--- config.mk ---
export PLATFORM = asap7
export DESIGN_NAME = mem_arbiter
export DESIGN_NICKNAME = d
export VERILOG_FILES = /design/src/rtl/computer_pkg.sv /design/src/rtl/mem_arbiter.sv
export SDC_FILE = /design/constraint.sdc
export NUM_CORES = 1
export LEC_CHECK = 0
export ABC_AREA = 1
export BUFFER_PORTS_ARGS = -buffer_cell BUFx2_ASAP7_75t_R
export CELL_PAD_IN_SITES_DETAIL_PLACEMENT = 1
export CELL_PAD_IN_SITES_GLOBAL_PLACEMENT = 1
export CORE_ASPECT_RATIO = 1.4
export CORE_UTILIZATION = 44
export CORNER = BC
export CTS_BUF_LIST = BUFx8_ASAP7_75t_R
export DETAILED_ROUTE_END_ITERATION = 12
export PLACE_DENSITY_LB_ADDON = 0.1
export SKIP_CTS_REPAIR_TIMING = 1
export SLEW_MARGIN = 10
export SYNTH_ARGS = -nofsm -noshare
export SYNTH_HDL_FRONTEND = slang
export SYNTH_SLANG_ARGS = --single-unit
--- constraint.sdc ---
# times in ps, capacitances in fF
create_clock -name clk -period 325 [get_ports clk]
set_clock_uncertainty 5 [all_clocks]
set_input_delay 32.5 -clock clk [delete_from_list [all_inputs] [get_ports clk]]
set_output_delay 32.5 -clock clk [all_outputs]
set_load 5 [all_outputs]
--- src/rtl/computer_pkg.sv ---
// Shared definitions for the computer memory subsystem: bus width defaults and
// the access-owner encoding used by the arbiter, address decode and video blocks.
package computer_pkg;

   localparam int ADDR_W_DEF = 16;
   localparam int DATA_W_DEF = 8;

   typedef enum logic [1:0] {
      OWN_NONE = 2'd0,
      OWN_CPU  = 2'd1,
      OWN_VID  = 2'd2
   } own_e;

endpackage

--- src/rtl/mem_arbiter.sv ---
// Single-port RAM arbiter between the CPU (read/write) and video (read-only).
// CPU has priority unless video has been denied MAX_WAIT cycles in a row.
module mem_arbiter
   import computer_pkg::*;
#(
   parameter int ADDR_W   = ADDR_W_DEF,
   parameter int DATA_W   = DATA_W_DEF,
   parameter int MAX_WAIT = 3
) (
   input  logic              clk,
   input  logic              res,
   input  logic              cpu_req,
   input  logic              cpu_we,
   input  logic [ADDR_W-1:0] cpu_adr,
   input  logic [DATA_W-1:0] cpu_wdata,
   output logic              cpu_gnt,
   output logic [DATA_W-1:0] cpu_rdata,
   output logic              cpu_rvalid,
   input  logic              vid_req,
   input  logic [ADDR_W-1:0] vid_adr,
   output logic              vid_gnt,
   output logic [DATA_W-1:0] vid_rdata,
   output logic              vid_rvalid,
   output logic              mem_en,
   output logic              mem_we,
   output logic [ADDR_W-1:0] mem_adr,
   output logic [DATA_W-1:0] mem_wdata,
   input  logic [DATA_W-1:0] mem_rdata
);

   localparam logic [1:0] ST_IDLE  = 2'd0;
   localparam logic [1:0] ST_CPU   = 2'd1;
   localparam logic [1:0] ST_VID   = 2'd2;
   localparam logic [3:0] WAIT_MAX = 4'(MAX_WAIT);

   function automatic logic [3:0] sat_inc(input logic [3:0] v);
      return (v >= WAIT_MAX) ? WAIT_MAX : v + 4'd1;
   endfunction

   logic [1:0]        r_state;
   logic [1:0]        w_state_nxt;
   logic [3:0]        r_wait;
   own_e              w_tag_nxt;
   own_e              r_tag_p1;
   logic              r_mem_en_p1;
   logic              r_mem_we_p1;
   logic [ADDR_W-1:0] r_mem_adr_p1;
   logic [DATA_W-1:0] r_mem_wdata_p1;
   logic              r_cpu_rvalid_p2;
   logic              r_vid_rvalid_p2;
   logic [DATA_W-1:0] r_cpu_rdata;
   logic [DATA_W-1:0] r_vid_rdata;

   always_comb begin
      w_state_nxt = ST_IDLE;
      if (cpu_req && vid_req)
         w_state_nxt = (r_wait == WAIT_MAX) ? ST_VID : ST_CPU;
      else if (cpu_req)
         w_state_nxt = ST_CPU;
      else if (vid_req)
         w_state_nxt = ST_VID;
   end

   // Only reads are tagged, so a CPU write never produces a return pulse.
   always_comb begin
      w_tag_nxt = OWN_NONE;
      if (w_state_nxt == ST_CPU && !cpu_we)
         w_tag_nxt = OWN_CPU;
      else if (w_state_nxt == ST_VID)
         w_tag_nxt = OWN_VID;
   end

   // Stage p1: access issue to RAM
   always_ff @(posedge clk or posedge res) begin
      if (res) begin
         r_state        <= ST_IDLE;
         r_wait         <= '0;
         r_tag_p1       <= OWN_NONE;
         r_mem_en_p1    <= 1'b0;
         r_mem_we_p1    <= 1'b0;
         r_mem_adr_p1   <= '0;
         r_mem_wdata_p1 <= '0;
      end else begin
         r_state     <= w_state_nxt;
         r_tag_p1    <= w_tag_nxt;
         r_mem_en_p1 <= (w_state_nxt != ST_IDLE);
         r_mem_we_p1 <= (w_state_nxt == ST_CPU) && cpu_we;
         if (w_state_nxt == ST_CPU) begin
            r_mem_adr_p1   <= cpu_adr;
            r_mem_wdata_p1 <= cpu_wdata;
         end else if (w_state_nxt == ST_VID) begin
            r_mem_adr_p1   <= vid_adr;
         end
         r_wait <= (vid_req && w_state_nxt != ST_VID) ? sat_inc(r_wait) : 4'd0;
      end
   end

   // Stage p2: read return, routed by the tag issued with the access
   always_ff @(posedge clk or posedge res) begin
      if (res) begin
         r_cpu_rvalid_p2 <= 1'b0;
         r_vid_rvalid_p2 <= 1'b0;
         r_cpu_rdata     <= '0;
         r_vid_rdata     <= '0;
      end else begin
         r_cpu_rvalid_p2 <= (r_tag_p1 == OWN_CPU);
         r_vid_rvalid_p2 <= (r_tag_p1 == OWN_VID);
         r_cpu_rdata     <= cpu_rdata;
         r_vid_rdata     <= vid_rdata;
      end
   end

   assign cpu_gnt    = (r_state == ST_CPU);
   assign vid_gnt    = (r_state == ST_VID);
   assign mem_en     = r_mem_en_p1;
   assign mem_we     = r_mem_we_p1;
   assign mem_adr    = r_mem_adr_p1;
   assign mem_wdata  = r_mem_wdata_p1;
   assign cpu_rvalid = r_cpu_rvalid_p2;
   assign vid_rvalid = r_vid_rvalid_p2;
   assign cpu_rdata  = r_cpu_rvalid_p2 ? mem_rdata : r_cpu_rdata;
   assign vid_rdata  = r_vid_rvalid_p2 ? mem_rdata : r_vid_rdata;

endmodule

--- asap7_excerpts/config.mk ---
# Some lines of asap7/config.mk
# The design's config.mk overrides what is set with ?=.
export DONT_USE_CELLS          = *x1p*_ASAP7* *xp*_ASAP7*
export DONT_USE_CELLS          += SDF* ICG*
export PLACE_DENSITY ?= 0.60
export MIN_ROUTING_LAYER       ?= M2
export MIN_CLK_ROUTING_LAYER   ?= M4
export MAX_ROUTING_LAYER       ?= M7
--- asap7_excerpts/tech.lef ---
# Some lines of asap7/lef/asap7_tech_1x_201209.lef
LAYER M2
  TYPE ROUTING ;
  DIRECTION HORIZONTAL ;
  WIDTH 0.018 ;
  PITCH 0.045 0.036 ;
END M2
LAYER M3
  TYPE ROUTING ;
  DIRECTION VERTICAL ;
  PITCH 0.036 ;
  WIDTH 0.018 ;
END M3
LAYER M4
  TYPE ROUTING ;
  DIRECTION HORIZONTAL ;
  PITCH 0.048 ;
  WIDTH 0.024 ;
END M4
LAYER M5
  TYPE ROUTING ;
  DIRECTION VERTICAL ;
  PITCH 0.048 ;
  WIDTH 0.024 ;
END M5
LAYER M6
  TYPE ROUTING ;
  DIRECTION HORIZONTAL ;
  PITCH 0.064 ;
  WIDTH 0.032 ;
END M6
LAYER M7
  TYPE ROUTING ;
  DIRECTION VERTICAL ;
  PITCH 0.064 ;
  WIDTH 0.032 ;
  TYPE ROUTING ;
  DIRECTION VERTICAL ;
END M7
# Some lines of asap7/lef/asap7sc7p5t_28_R_1x_220121a.lef
SITE asap7sc7p5t
  CLASS CORE ;
  SIZE 0.054 BY 0.270 ;
END asap7sc7p5t
--- asap7_excerpts/setRC.tcl ---
# Some lines of asap7/setRC.tcl
# Resistance in kohm and capacitance in fF, per um of wire. Final timing uses extracted values instead.
set_layer_rc -layer M2 -resistance 4.62311E-02 -capacitance 1.84542E-01
set_layer_rc -layer M3 -resistance 3.63251E-02 -capacitance 1.53955E-01
set_layer_rc -layer M4 -resistance 2.03083E-02 -capacitance 1.89434E-01
set_layer_rc -layer M5 -resistance 1.93005E-02 -capacitance 1.71593E-01
set_layer_rc -layer M6 -resistance 1.18619E-02 -capacitance 1.76146E-01
set_layer_rc -layer M7 -resistance 1.25311E-02 -capacitance 1.47030E-01
set_wire_rc -signal -resistance 3.23151E-02 -capacitance 1.73323E-01
set_wire_rc -clock -resistance 5.13971E-02 -capacitance 1.44549E-01
--- asap7_excerpts/cells.lib ---
/* An excerpt, not the whole library; the values are those that the flow read. Cells: for some kinds
   of gate, the type with the most instances after synthesis of run 1. Some cells of the worst setup
   path after synthesis of run 1 are included. Some of that path's arcs have their delay table, with
   only the index points near the path's slews and loads. Where several tables fit an arc's edges,
   the slowest sets its delay; tables that set no delay on this path are left out. The other tables
   are samples, cut to their first index points. Units and nominal conditions, the same in each
   file, are given once. Everything else is left out. */
/* asap7/lib/NLDM/asap7sc7p5t_AO_RVT_FF_nldm_211120.lib.gz */
library (asap7sc7p5t_AO_RVT_FF_nldm_211120) {
  delay_model : table_lookup;
  capacitive_load_unit (1,ff);
  leakage_power_unit : "1pW";
  time_unit : "1ps";
  voltage_unit : "1V";
  input_threshold_pct_fall : 50;
  input_threshold_pct_rise : 50;
  nom_temperature : 0;
  nom_voltage : 0.77;
  output_threshold_pct_fall : 50;
  output_threshold_pct_rise : 50;
  slew_lower_threshold_pct_fall : 10;
  slew_lower_threshold_pct_rise : 10;
  slew_upper_threshold_pct_fall : 90;
  slew_upper_threshold_pct_rise : 90;
  operating_conditions (PVT_0P77V_0C) {
    process : 1;
    temperature : 0;
    voltage : 0.77;
  }
  lu_table_template (delay_template_7x7_x1) {
    variable_1 : input_net_transition;
    variable_2 : total_output_net_capacitance;
  }
  cell (AO21x1_ASAP7_75t_R) {
    area : 0.08748;
    pin (Y) {
      direction : output;
      function : "(A1 * A2) + (B)";
      timing () {
        related_pin : "B";
        timing_sense : positive_unate;
        timing_type : combinational;
        when : "(!A1 * A2)";
        cell_fall (delay_template_7x7_x1) {
          index_1 ("10, 20");
          index_2 ("1.44, 2.88, 5.76, 11.52");
          values ( \
            "18.2854, 22.0666, 28.9953, 42.4014", \
            "20.3957, 24.1997, 31.1317, 44.5267" \
          );
        }
      }
    }
    pin (A1) {
      direction : input;
      capacitance : 0.620008;
    }
    pin (A2) {
      direction : input;
      capacitance : 0.634173;
    }
    pin (B) {
      direction : input;
      capacitance : 0.634463;
    }
  }
}
/* asap7/lib/NLDM/asap7sc7p5t_INVBUF_RVT_FF_nldm_220122.lib.gz */
library (asap7sc7p5t_INVBUF_RVT_FF_nldm_211120) {
  lu_table_template (delay_template_7x7_x1) {
    variable_1 : input_net_transition;
    variable_2 : total_output_net_capacitance;
  }
  cell (BUFx2_ASAP7_75t_R) {
    area : 0.0729;
    pin (Y) {
      direction : output;
      function : "A";
      timing () {
        related_pin : "A";
        timing_sense : positive_unate;
        timing_type : combinational;
        cell_rise (delay_template_7x7_x1) {
          index_1 ("20, 40");
          index_2 ("2.88, 5.76, 11.52");
          values ( \
            "19.4002, 23.4934, 31.2509", \
            "23.184, 27.2907, 35.1222" \
          );
        }
      }
    }
    pin (A) {
      direction : input;
      capacitance : 0.577042;
    }
  }
  cell (INVx1_ASAP7_75t_R) {
    area : 0.04374;
    leakage_power () {
      value : 32.6162;
    }
    pin (Y) {
      direction : output;
      function : "!A";
    }
    pin (A) {
      direction : input;
      capacitance : 0.683716;
    }
  }
}
/* asap7/lib/NLDM/asap7sc7p5t_SIMPLE_RVT_FF_nldm_211120.lib.gz */
library (asap7sc7p5t_SIMPLE_RVT_FF_nldm_250407) {
  lu_table_template (delay_template_7x7) {
    variable_1 : input_net_transition;
    variable_2 : total_output_net_capacitance;
  }
  power_lut_template (power_template_7x7) {
    variable_1 : input_transition_time;
    variable_2 : total_output_net_capacitance;
  }
  cell (NAND2x1_ASAP7_75t_R) {
    area : 0.08748;
    cell_leakage_power : 73.0228;
    leakage_power () {
      value : 73.0228;
    }
    pin (Y) {
      direction : output;
      function : "(!A) + (!B)";
      internal_power () {
        related_pin : "B";
        rise_power (power_template_7x7) {
          index_1 ("5, 10");
          index_2 ("0.72, 1.44");
          values ( \
            "0.258992, 0.283162", \
            "0.236216, 0.257186" \
          );
        }
      }
    }
    pin (A) {
      direction : input;
      capacitance : 1.07898;
    }
    pin (B) {
      direction : input;
      capacitance : 1.08055;
    }
  }
  cell (NOR2x1_ASAP7_75t_R) {
    area : 0.08748;
    pin (Y) {
      direction : output;
      function : "(!A * !B)";
      timing () {
        related_pin : "B";
        timing_sense : negative_unate;
        timing_type : combinational;
        cell_fall (delay_template_7x7) {
          index_1 ("20, 40");
          index_2 ("0.72, 1.44, 2.88");
          values ( \
            "8.81029, 11.4265, 15.6103", \
            "11.1162, 14.5169, 20.0074" \
          );
        }
      }
    }
    pin (A) {
      direction : input;
      capacitance : 1.08944;
    }
    pin (B) {
      direction : input;
      capacitance : 1.10419;
    }
  }
}
/* asap7/lib/NLDM/asap7sc7p5t_SEQ_RVT_FF_nldm_220123.lib */
library (asap7sc7p5t_SEQ_RVT_FF_nldm_220123) {
  lu_table_template (delay_template_7x7) {
    variable_1 : input_net_transition;
    variable_2 : total_output_net_capacitance;
  }
  power_lut_template (passive_power_template_7x1) {
    variable_1 : input_transition_time;
  }
  cell (DFFASRHQNx1_ASAP7_75t_R) {
    area : 0.37908;
    leakage_power () {
      value : 190.671;
    }
    pin (QN) {
      direction : output;
      function : "IQN";
      timing () {
        related_pin : "CLK";
        timing_sense : non_unate;
        timing_type : rising_edge;
        cell_fall (delay_template_7x7) {
          index_1 ("5, 10, 20");
          index_2 ("0.72, 1.44, 2.88");
          values ( \
            "36.5224, 40.4407, 46.7566", \
            "38.0546, 41.9779, 48.2945", \
            "40.8568, 44.7739, 51.0991" \
          );
        }
      }
    }
    pin (CLK) {
      direction : input;
      capacitance : 0.503152;
      internal_power () {
        when : "(!D * !RESETN * !SETN * !QN)";
        rise_power (passive_power_template_7x1) {
          index_1 ("5, 10");
          values ( \
            "0.3345, 0.32966" \
          );
        }
      }
    }
    pin (D) {
      direction : input;
      capacitance : 0.623429;
    }
    pin (RESETN) {
      direction : input;
      capacitance : 0.802909;
    }
    pin (SETN) {
      direction : input;
      capacitance : 1.16446;
    }
    ff (IQN,IQNN) {
      clear : "!SETN";
      clocked_on : "CLK";
      next_state : "!D";
      preset : "!RESETN";
    }
  }
}
* Use of the excerpt's cells after synthesis of run 1
Instances and area:
- DFFASRHQNx1 | count 49, total area 18.575 um^2
- INVx1 | count 32, total area 1.400 um^2
- NAND2x1 | count 27, total area 2.362 um^2
- NOR2x1 | count 18, total area 1.575 um^2
- AO21x1 | count 16, total area 1.400 um^2
- BUFx2 | count 4, total area 0.292 um^2
- types not in the excerpt (13) | count 77, total area 9.827 um^2
- total | count 223, total area 35.429 um^2

* Cell delays on the worst setup path before layout of run 1
OpenSTA, ideal clock, no wires.
Start of the path: path type register -> output, clock arrival at the launching flip-flop 0.0 ps
Arcs:
- DFFASRHQNx1 | arc CLK to QN, edge in and out rise to fall, input slew 0.0 ps, fanout 1, load 1.32 fF, cell delay 38.3 ps
- INVx2 | arc A to Y, edge in and out fall to rise, input slew 18.3 ps, fanout 8, load 8.31 fF, cell delay 18.6 ps
- BUFx2 | arc A to Y, edge in and out rise to rise, input slew 27.7 ps, fanout 10, load 11.06 fF, cell delay 32.1 ps
- NOR2x1 | arc B to Y, edge in and out rise to fall, input slew 35.7 ps, fanout 1, load 0.63 fF, cell delay 10.2 ps
- AO21x1 | arc B to Y, edge in and out fall to fall, input slew 11.5 ps, fanout 2, load 5.62 fF, cell delay 29.0 ps
End of the path: arrival 128.2 ps, required time 287.5 ps, path slack 159.3 ps

==> impl_metrics.py, run 1 <==
metrics = {
    "setup_path": {
        "r2r_setup_slack_ps": 149,
        "worstPathRequired_ps": 288,
        "crit_path_max_fanout": 17,
        "slowest_stage": "DFFASRHQNx1",
        "endpoint_kind": "output port",
        "crit_type": "reg -> out",
        "crit_arrival_ps": 168,
        "r2r_cells": 5,
        "worst_setup_path_start_kind": "flop",
        "path_cells": "INVx2 > NOR2x1 > AO21x1 > BUFx2",
        "r2r-end": "mem_adr[8]$_DFFE_PP0P_",
        "critPathTopFamily": "buffers and inverters",
        "worst_path_largest_cell_delay_ps": 43,
        "path_buf_inv": 2,
        "timing.rr.start": "r_wait[0]$_DFF_PP0_",
    },
    "place": {
        "dp_cells": 438,
        "gp_congestion": 0.529,
        "portBuffers": 98,
        "dp_hpwl_um": 581,
        "dp_slack_ps": 132,
        "dpl_cell_area_sq_um": 45.9,
    },
    "synth": {
        "yosysSeqAreaShare_pct": 52.4,
        "synth_top_area_share_pct": 52.4,
        "avgSynthCellArea_sq_um": 0.159,
        "syn-cell-area_sq_um": 35.4,
        "syn_inst": 223,
        "synth_top_area_cell": "DFFASRHQNx1",
        "ys_seq_elements": 49,
        "yosys_warnings": 1,
        "synth_area_leaders": "DFFASRHQNx1 (52%), NAND3x1 (12%), OAI21x1 (7.2%)",
        "yosysUniqueCellTypes": 19,
    },
    "layout": {
        "nNetsFinal": 433,
        "area_growth_pct": 35.2,
        "finalNonFillerCells": 459,
        "fin_area_sq_um": 47.9,
        "n_antenna_cell": 0,
        "layout-drive-gt1-share_pct": 35.2,
    },
    "sta": {
        "max_freq_mhz": 4870,
        "setup_slack_ps": 120,
        "maxSlewHeadroom_pct": 63.5,
        "rsz0062_at_grt": "no",
        "finalCriticalPeriod_ps": 205,
        "slew_violations": 0,
        "holdWs_ps": 0.224,
        "setup-tns-final_ps": 0,
        "setup_viol": 0,
        "finalCritPeriodShare_pct": 63.1,
        "hold_violations": 0,
        "worst_slew_pin_slew_ps": 117,
    },
    "clocking": {
        "htreeDepth": 2,
        "cts.sinks": 49,
        "clockBufferDepth": 2,
        "clk_pin_slew_ps": 14,
        "numCtsBuffers": 5,
        "cts_tree": "done",
        "cts_root_buf": "BUFx8",
        "clock_latency_ps": 38,
    },
    "floorplanning": {
        "chipHeight_um": 12.6,
        "dieArea_sq_um": 121,
        "rows": 39,
        "coreArea_sq_um": 79.0,
        "start_util_pct": 44.8,
        "die_w_um": 9.58,
        "ios": 99,
    },
    "power_and_ir_drop": {
        "ir_worst_vdd_mv": 3.00,
        "p_int_w": 0.000351,
        "pwr-share-comb_pct": 32.9,
        "power-per-cell-area_mw_per_mm2": 11600,
        "p_clk_share_pct": 26.5,
        "seqPwrFrac_pct": 40.6,
        "power.leakage_nw": 21.1,
        "p_sw_w": 0.000203,
        "switching_share_pct": 36.7,
    },
    "global_routing": {
        "grt_pass1_vias": 2658,
        "grt_pass1_wl_um": 1200,
        "grt.total_usage_pct": 7.84,
        "grt_start_max_net_pins": 50,
        "overflow": 0,
    },
    "drt": {
        "wl_m3_um": 390,
        "dr.first_iter.drc_count": 42,
        "drt-pass1-iter-count": 3,
        "drtAntennaViolNets": 0,
        "vias_per_cell": 5.47,
        "m4_length_um": 70,
        "wl_per_cell_um": 1.63,
        "post-route-drc-count": 0,
        "num_vias": 2509,
        "drt-total-wl_um": 748,
        "wl_m2_um": 235,
    },
    "min_path": {
        "min_from": "cpu_adr[12]",
        "hold_depth": 3,
        "hp-class": "in -> reg",
        "holdPathEnd": "mem_adr[12]$_DFFE_PP0P_",
    },
    "flow_run": {
        "max_cap_violations": 0,
    },
    "run_status": {
        "run_status": "finished clean",
    },
}
[per-stage QoR]
| step | util (%) | total power (W) |
|---|---|---|
| global placement | 58.1 | 0.000407 |
| finish | 60.6 | 0.000554 |
| CTS | 59.4 | 0.000555 |
| global route | 60.6 | 0.000574 |
| detailed placement | 58.1 | 0.000409 |
| floorplan | - | 0.000356 |
[flip-flops by register name, summed over array words and instances, names as in the netlist]
| signal | count |
|---|---|
| mem_en | 1 |
| mem_wdata | 8 |
| r_state | 2 |
| cpu_rvalid | 1 |
| r_vid_rdata | 8 |
| vid_rvalid | 1 |
| mem_we | 1 |
| r_wait | 2 |
| r_cpu_rdata | 8 |
| r_tag_p1 | 1 |
| mem_adr | 16 |
[worst max path at each step]
| stage | from | slack, ps | endpoint | cells after the start |
|---|---|---|---|---|
| final | cpu_rvalid$_DFF_PP0_ | 120 | cpu_rdata[3] | 4 |
| after global routing | cpu_rvalid$_DFF_PP0_ | 116 | cpu_rdata[3] | 4 |
| after CTS | vid_rvalid$_DFF_PP0_ | 123 | vid_rdata[6] | 4 |
| after detailed placement | vid_req | 132 | mem_wdata[2]$_DFFE_PP0P_ | 6 |
| after global placement | vid_req | 136 | mem_wdata[7]$_DFFE_PP0P_ | 6 |
| after floorplan | cpu_rvalid$_DFF_PP0_ | 159 | cpu_rdata[0] | 4 |
[tightest hold or removal path, delay by kind of cell]
kind,cells,cell delay [ps]
buffers and inverters,1,11
AND/OR/NAND/NOR,1,5
AO/OA/AOI/OAI,1,5
[power groups by stage]
stage | Combinational, W | Clock (W) | Sequential [W]
3_5_place_dp | 0.000180 | 0 | 0.000229
4_1_cts | 0.000180 | 0.000149 | 0.000225
6_report | 0.000182 | 0.000147 | 0.000225
5_1_grt | 0.000190 | 0.000158 | 0.000226
2_1_floorplan | 0.000128 | 0 | 0.000228
3_3_place_gp | 0.000178 | 0 | 0.000229
[cells by family (layout without fill, tap and decap cells)]
kind of cell | Yosys count | count (layout) | synth area share, %
simple gates | 82 | 82 | 26.1
flops | 49 | 49 | 52.4
buf+inv | 47 | 157 | 8.02
compound gates | 44 | 44 | 13.3
other cells | 1 | 49 | 0.123
[synth_stat cells]
library cell / count
INVx1: 32
TIEHIx1: 1
BUFx2: 4
NAND3x1: 26
BUFx6f: 5
AOI21x1: 5
NAND2x2: 2
DFFASRHQNx1: 49
AOI211x1: 1
INVx3: 1
AND3x1: 1
NOR2x2: 1
OAI21x1: 22
BUFx3: 2
NAND2x1: 27
INVx2: 3
AO21x1: 16
AND2x2: 7
NOR2x1: 18
[placed cells by master, fill, tap and decap left out]
master,n
INVx2,5
AOI21x1,5
INVx1,33
NOR2x1,18
NAND3x1,26
AND2x2,7
OAI21x1,22
DFFASRHQNx1,49
INVx3,1
NOR2x2,1
BUFx2,111
AND3x1,1
AO21x1,16
TIEHIx1,49
NAND2x1,27
BUFx8,5
NAND2x2,2
BUFx3,2
AOI211x1,1
[layout make-up]
| cell class | instances | area [sq um] |
|---|---|---|
| Fill cell | 622 | 31.1 |
| Inverter | 36 | 1.65 |
| Timing Repair Buffer | 113 | 8.27 |
| Clock buffer | 5 | 0.875 |
| Multi-Input combinational cell | 126 | 14.0 |
| Tie cell | 49 | 2.14 |
| Tap cell | 78 | 2.27 |
| Sequential cell | 49 | 18.6 |
| Clock inverter | 3 | 0.160 |
[metal layers]
layer / part of all wire, % / global-route usage [%] / vias to the layer above
M7: 0 / 0 / -
M6: 0 / 0 / 0
M5: 6.8 / 3.98 / 0
M4: 9.4 / 3.86 / 67
M3: 52 / 16.9 / 142
M2: 31 / 13.6 / 1343
M1: - / - / 957
(Power assumes the default switching activity.)
==> run 2, diff against run 1 <==
CORE_UTILIZATION = 37   (was 44)
clock period = 170 ps   (was 325 ps; I/O delays follow)
==> run 2 against run 1 <==
  * The flow now finishes with violations (hold timing, setup timing)
  * Register-to-register slack got worse by 140 ps
  * Non-clock buffer count increased by 76
  * Clock-buffer cell count unchanged
  * Via count up 13%
  * Critical path depth did not move
  * Combinational power increased by 130%
  * Sequential share of layout area decreased by 4.6 points
  * Worst setup slack worse by 130 ps
  * Critical endpoint is now vid_rdata[2]
  * Largest power group unchanged
  * Highest routed layer unchanged
==> impl_metrics.py, run 2 (synthesized netlist as in run 1, its figures left out) <==
metrics = {
    "run_status": {
        "run_status": "finished with violations",
        "violations": "hold timing, setup timing",
    },
    "drt": {
        "drtAntennaViolNets": 0,
        "wl_m2_um": 261,
        "vias_per_cell": 5.23,
        "drt-total-wl_um": 827,
        "m4_length_um": 54,
        "wl_per_cell_um": 1.52,
        "post-route-drc-count": 0,
        "drt-pass1-iter-count": 4,
        "dr.first_iter.drc_count": 61,
        "wl_m3_um": 451,
        "num_vias": 2838,
    },
    "power_and_ir_drop": {
        "power.leakage_nw": 25.4,
        "power-per-cell-area_mw_per_mm2": 20700,
        "switching_share_pct": 35.5,
        "p_sw_w": 0.000400,
        "p_int_w": 0.000726,
        "seqPwrFrac_pct": 38.3,
        "pwr-share-comb_pct": 37.3,
        "p_clk_share_pct": 24.4,
        "ir_worst_vdd_mv": 7.16,
    },
    "sta": {
        "hold_violations": 2,
        "setup-tns-final_ps": -167,
        "max_freq_mhz": 5410,
        "setup_slack_ps": -14.9,
        "holdWs_ps": -0.342,
        "slew_violations": 0,
        "worst_slew_pin_slew_ps": 76.8,
        "setup_viol": 16,
        "finalCriticalPeriod_ps": 185,
        "rsz0062_at_grt": "yes",
        "finalCritPeriodShare_pct": 109,
        "maxSlewHeadroom_pct": 76.0,
    },
    "setup_path": {
        "worst_setup_path_start_kind": "flop",
        "worstPathRequired_ps": 148,
        "crit_arrival_ps": 163,
        "crit_path_max_fanout": 4,
        "endpoint_kind": "output port",
        "crit_type": "reg -> out",
    },
    "place": {
        "portBuffers": 98,
        "gp_congestion": 0.515,
        "dp_cells": 452,
        "dp_hpwl_um": 583,
    },
    "clocking": {
        "cts_tree": "done",
        "clk_pin_slew_ps": 14,
        "numCtsBuffers": 5,
        "clock_latency_ps": 38,
        "clockBufferDepth": 2,
        "cts.sinks": 49,
        "cts_root_buf": "BUFx8",
        "htreeDepth": 2,
    },
    "min_path": {
        "hp-class": "in -> reg",
    },
    "global_routing": {
        "grt_start_max_net_pins": 22,
        "grt.total_usage_pct": 6.70,
        "overflow": 0,
        "grt_pass1_vias": 2656,
        "grt_pass1_wl_um": 1190,
    },
    "layout": {
        "finalNonFillerCells": 543,
        "n_antenna_cell": 0,
        "layout-drive-gt1-share_pct": 45.8,
        "layout_commonest_cell": "BUFx2",
        "nNetsFinal": 511,
        "layout_common_cells": "BUFx2 (157), DFFASRHQNx1 (49), TIEHIx1 (49)",
        "largest_reg_flops": 16,
        "area_growth_pct": 53.5,
    },
    "floorplanning": {
        "die_w_um": 10.3,
        "dieArea_sq_um": 139,
        "chipHeight_um": 13.6,
        "coreArea_sq_um": 93.1,
        "rows": 42,
        "ios": 99,
        "start_util_pct": 38.1,
    },
    "flow_run": {
        "max_cap_violations": 0,
    },
}
[run 2: path summary, 6_finish.rpt]
path,cells after the start,end,slack [ps],startpoint
max in group asynchronous,4,r_vid_rdata[5]$_DFF_PP0_,103,res
max reg2reg,5,mem_adr[15]$_DFFE_PP0P_,4,r_wait[1]$_DFF_PP0_
min reg2reg,1,cpu_rvalid$_DFF_PP0_,32,r_tag_p1[0]$_DFF_PP0_
max,4,vid_rdata[2],-15,vid_rvalid$_DFF_PP0_
min in group asynchronous,3,mem_adr[1]$_DFFE_PP0P_,0.9,res
min,3,r_wait[1]$_DFF_PP0_,-0.3,vid_req
[run 2: power groups by stage]
stage | logic, W | clock network [W] | registers, W
2_1_floorplan | 0.000245 | 0 | 0.000436
3_3_place_gp | 0.000350 | 0 | 0.000437
3_5_place_dp | 0.000352 | 0 | 0.000438
4_1_cts | 0.000352 | 0.000281 | 0.000430
5_1_grt | 0.000438 | 0.000292 | 0.000433
6_report | 0.000420 | 0.000275 | 0.000431
[run 2: layout make-up]
class	count	area [sq um]
fillers	737	38.7
clock inverters	3	0.131
repair inverters	2	0.117
well taps	84	2.45
clock buffers	5	0.875
flip-flops and latches	49	18.6
repair buffers	189	14.4
tie cells	49	2.14
inverters	36	1.71
multi-input cells	126	14.0
[run 2: metrics by stage]
stage	cell area [sq um]	utilization (%)	total power [W]	setup WS [ps]	hold WS [ps]
3_5_place_dp	47.0	50.5	0.000789	20.9	20.0
5_1_grt	54.4	58.4	0.00116	-19.3	-0.365
6_report	54.4	58.4	0.00113	-14.9	-0.342
4_1_cts	48.0	51.6	0.00106	-17.2	-20.3
2_1_floorplan	37.5	-	0.000681	18.9	6.03
3_3_place_gp	47.0	50.5	0.000786	21.6	20.3
[run 2: critical path: stages (launching register included)]
cell and delay (ps):
DFFASRHQNx1 59, INVx2 20, NOR2x1 10, AO21x1 18, BUFx3 18
[run 2: metal layers]
metal	share of wire [%]	up-vias	global-route usage, %
M7	0	-	0
M4	6.5	64	2.87
M3	55	154	14.6
M5	7.3	0	3.17
M1	-	1113	-
M2	32	1507	12.1
M6	0	0	0
==> run 3, diff against run 2 <==
ABC_AREA = unset   (was 1)
CORE_UTILIZATION = 36   (was 37)
==> run 3 against run 2 <==
  * The run ends with setup timing unresolved
  * Cell count down 13%
  * Area after synthesis down 14%
  * Sequential power down 1%
  * Flip-flop and latch count unchanged
  * Utilization up 2.3 points
  * Clock-buffer cell count unchanged
  * Total power down 4.6%
  * Final area down 9.2%
  * Die area down 10%
  * Largest cell class unchanged
  * Highest routed layer unchanged
==> impl_metrics.py, run 3 <==
metrics = {
    "synth": {
        "yosysUniqueCellTypes": 17,
        "synth_compound_area_share_pct": 22.3,
        "synth_comb_area_leader": "compound AO/OA/AOI/OAI gates",
        "ys_seq_elements": 49,
        "ys.flop_type": "DFFASRHQNx1",
        "synth_top_area_cell": "DFFASRHQNx1",
        "async_flop_share_pct": 100,
        "yosysMostFrequentCell": "DFFASRHQNx1",
        "synth-simple-area-share_pct": 7.50,
        "synth_top_area_share_pct": 61.2,
        "syn-cell-area_sq_um": 30.3,
        "synth_area_leaders": "DFFASRHQNx1 (61%), AO222x2 (9.2%), OAI21x1 (6.5%)",
        "syn_inst": 175,
        "avgSynthCellArea_sq_um": 0.173,
        "yosys_warnings": 1,
        "yosysSeqAreaShare_pct": 61.2,
        "synth_adder_area_share_pct": 0,
        "synthTopCellsByCount": "DFFASRHQNx1 (49), INVx1 (39), OAI21x1 (17)",
        "synth-xor-area-share_pct": 0.529,
    },
    "setup_path": {
        "endpoint_kind": "output port",
        "path_buf_inv": 3,
        "r2r_setup_slack_ps": 14,
        "critPathTopFamily": "buffers and inverters",
        "slowest_stage": "DFFASRHQNx1",
        "r2r_cells": 4,
        "timing.rr.start": "r_wait[0]$_DFF_PP0_",
        "crit_arrival_ps": 153,
        "worstPathRequired_ps": 148,
        "worst_setup_path_start_kind": "flop",
        "path_cells": "INVx2 > BUFx4f > OAI21x1 > BUFx3",
        "crit_type": "reg -> out",
        "r2r-end": "mem_adr[1]$_DFFE_PP0P_",
        "worst_path_largest_cell_delay_ps": 43,
        "crit_path_max_fanout": 8,
    },
    "drt": {
        "drt-total-wl_um": 804,
        "num_vias": 2621,
        "drt-pass1-iter-count": 4,
        "wl_per_cell_um": 1.69,
        "dr.first_iter.drc_count": 73,
        "vias_per_cell": 5.52,
        "drtAntennaViolNets": 0,
        "post-route-drc-count": 0,
    },
    "place": {
        "portBuffers": 98,
        "dp_hpwl_um": 517,
        "gp_congestion": 0.527,
        "dp_slack_ps": 16.7,
        "dp_cells": 398,
    },
    "min_path": {
        "hp-class": "in -> reg",
        "min_from": "cpu_wdata[1]",
        "holdPathEnd": "mem_wdata[1]$_DFFE_PP0P_",
        "hold_depth": 4,
    },
    "run_status": {
        "violations": "setup timing",
        "run_status": "finished with violations",
    },
    "floorplanning": {
        "die_w_um": 9.76,
        "dieArea_sq_um": 125,
        "coreArea_sq_um": 81.3,
        "start_util_pct": 37.3,
        "rows": 39,
        "chipHeight_um": 12.9,
        "ios": 99,
    },
    "sta": {
        "max_freq_mhz": 5710,
        "setup_slack_ps": -5.08,
        "finalCriticalPeriod_ps": 175,
        "slew_violations": 0,
        "setup-tns-final_ps": -51.4,
        "setup_viol": 15,
        "worst_slew_pin_slew_ps": 124,
        "maxSlewHeadroom_pct": 61.4,
        "hold_violations": 0,
        "rsz0062_at_grt": "yes",
        "finalCritPeriodShare_pct": 103,
    },
    "global_routing": {
        "grt_pass1_wl_um": 1060,
        "grt_start_max_net_pins": 50,
        "grt.total_usage_pct": 6.63,
        "overflow": 0,
        "grt_pass1_vias": 2285,
    },
    "clocking": {
        "cts.sinks": 49,
        "clk_pin_slew_ps": 14,
        "cts_root_buf": "BUFx8",
        "numCtsBuffers": 5,
        "cts_tree": "done",
        "clockBufferDepth": 2,
        "clock_latency_ps": 37,
        "htreeDepth": 2,
    },
    "power_and_ir_drop": {
        "power.leakage_nw": 22.3,
        "power-per-cell-area_mw_per_mm2": 21700,
        "ir_worst_vdd_mv": 6.23,
    },
    "layout": {
        "area_growth_pct": 62.8,
        "layout_common_cells": "BUFx2 (139), DFFASRHQNx1 (49), TIEHIx1 (49)",
        "finalNonFillerCells": 475,
        "layout_commonest_cell": "BUFx2",
        "largest_reg_flops": 16,
        "final_util_pct": 60.7,
        "n_antenna_cell": 0,
        "nNetsFinal": 449,
        "layout-drive-gt1-share_pct": 56.7,
    },
    "flow_run": {
        "max_cap_violations": 0,
    },
}
[run 3: cell count changes after synthesis, sizes merged, moves of 4 or more]
cell	delta
NAND3	-26
AO21	-16
AO222	+16
NOR2	-15
NAND2	-13
OA211	+8
INV	+5
OAI21	-5
AND2	-4
AOI21	+4
BUF	-4
[run 3: routing by layer]
metal	vias to the layer above	global-route usage, %	wire length, um
M7	-	0	0
M6	0	0	0
M5	0	4.16	46
M4	58	3.22	81
M3	187	12.9	437
M2	1400	12.6	238
M1	976	-	-
[run 3: kinds of logic (layout without fill, tap and decap cells)]
kind of cell           count (synthesis)  count (layout)
AND/OR/NAND/NOR                       26              26
XOR/XNOR                               1               1
buffers and inverters                 48             222
AO/OA/AOI/OAI                         50              50
flip-flops                            49              49
other                                  1              49
[run 3: power breakdown]
| group | switching (W) | total, W | internal, W |
|---|---|---|---|
| clock network | 0.000148 | 0.000289 | 0.000142 |
| logic | 0.000199 | 0.000359 | 0.000160 |
| registers | 0.0000230 | 0.000425 | 0.000402 |
| total | 0.000370 | 0.00107 | 0.000704 |
[run 3: how the worst max path moves through the flow]
| stage | startpoint | endpoint | slack, ps | depth (start not counted) |
|---|---|---|---|---|
| 3_5_place_dp | r_wait[0]$_DFF_PP0_ | mem_adr[1]$_DFFE_PP0P_ | 17 | 4 |
| 6_report | vid_rvalid$_DFF_PP0_ | vid_rdata[5] | -5 | 4 |
| 2_1_floorplan | r_wait[0]$_DFF_PP0_ | mem_adr[0]$_DFFE_PP0P_ | -20 | 6 |
| 3_3_place_gp | r_wait[0]$_DFF_PP0_ | mem_adr[4]$_DFFE_PP0P_ | 20 | 4 |
| 4_1_cts | cpu_rvalid$_DFF_PP0_ | cpu_rdata[1] | -11 | 5 |
| 5_1_grt | vid_rvalid$_DFF_PP0_ | vid_rdata[4] | -11 | 5 |
[run 3: area by class of cell]
type                       count  area (sq um)
tie                           49          2.14
inverter                      41          1.90
tap                           78          2.27
clock inverter                 3         0.204
clock buffer                   5         0.875
fill                         618          31.9
sequential                    49          18.6
timing repair buffer         173          13.6
multi-input combinational     77          9.84
[run 3: tightest hold or removal path: cells and delay by family]
family	cells	cell delay (ps)
AOI/OAI and AO/OA	2	22
buffers and inverters	2	15
[run 3: stage by stage]
| stage | instance area, sq um | power, W | hold slack [ps] |
|---|---|---|---|
| after floorplan | 32.4 | 0.000622 | 7.75 |
| after global placement | 41.9 | 0.000720 | 21.4 |
| after detailed placement | 41.9 | 0.000723 | 21.8 |
| after CTS | 43.0 | 0.00101 | -18.8 |
| after global routing | 49.4 | 0.00110 | 0.153 |
| final | 49.4 | 0.00107 | 0.0656 |
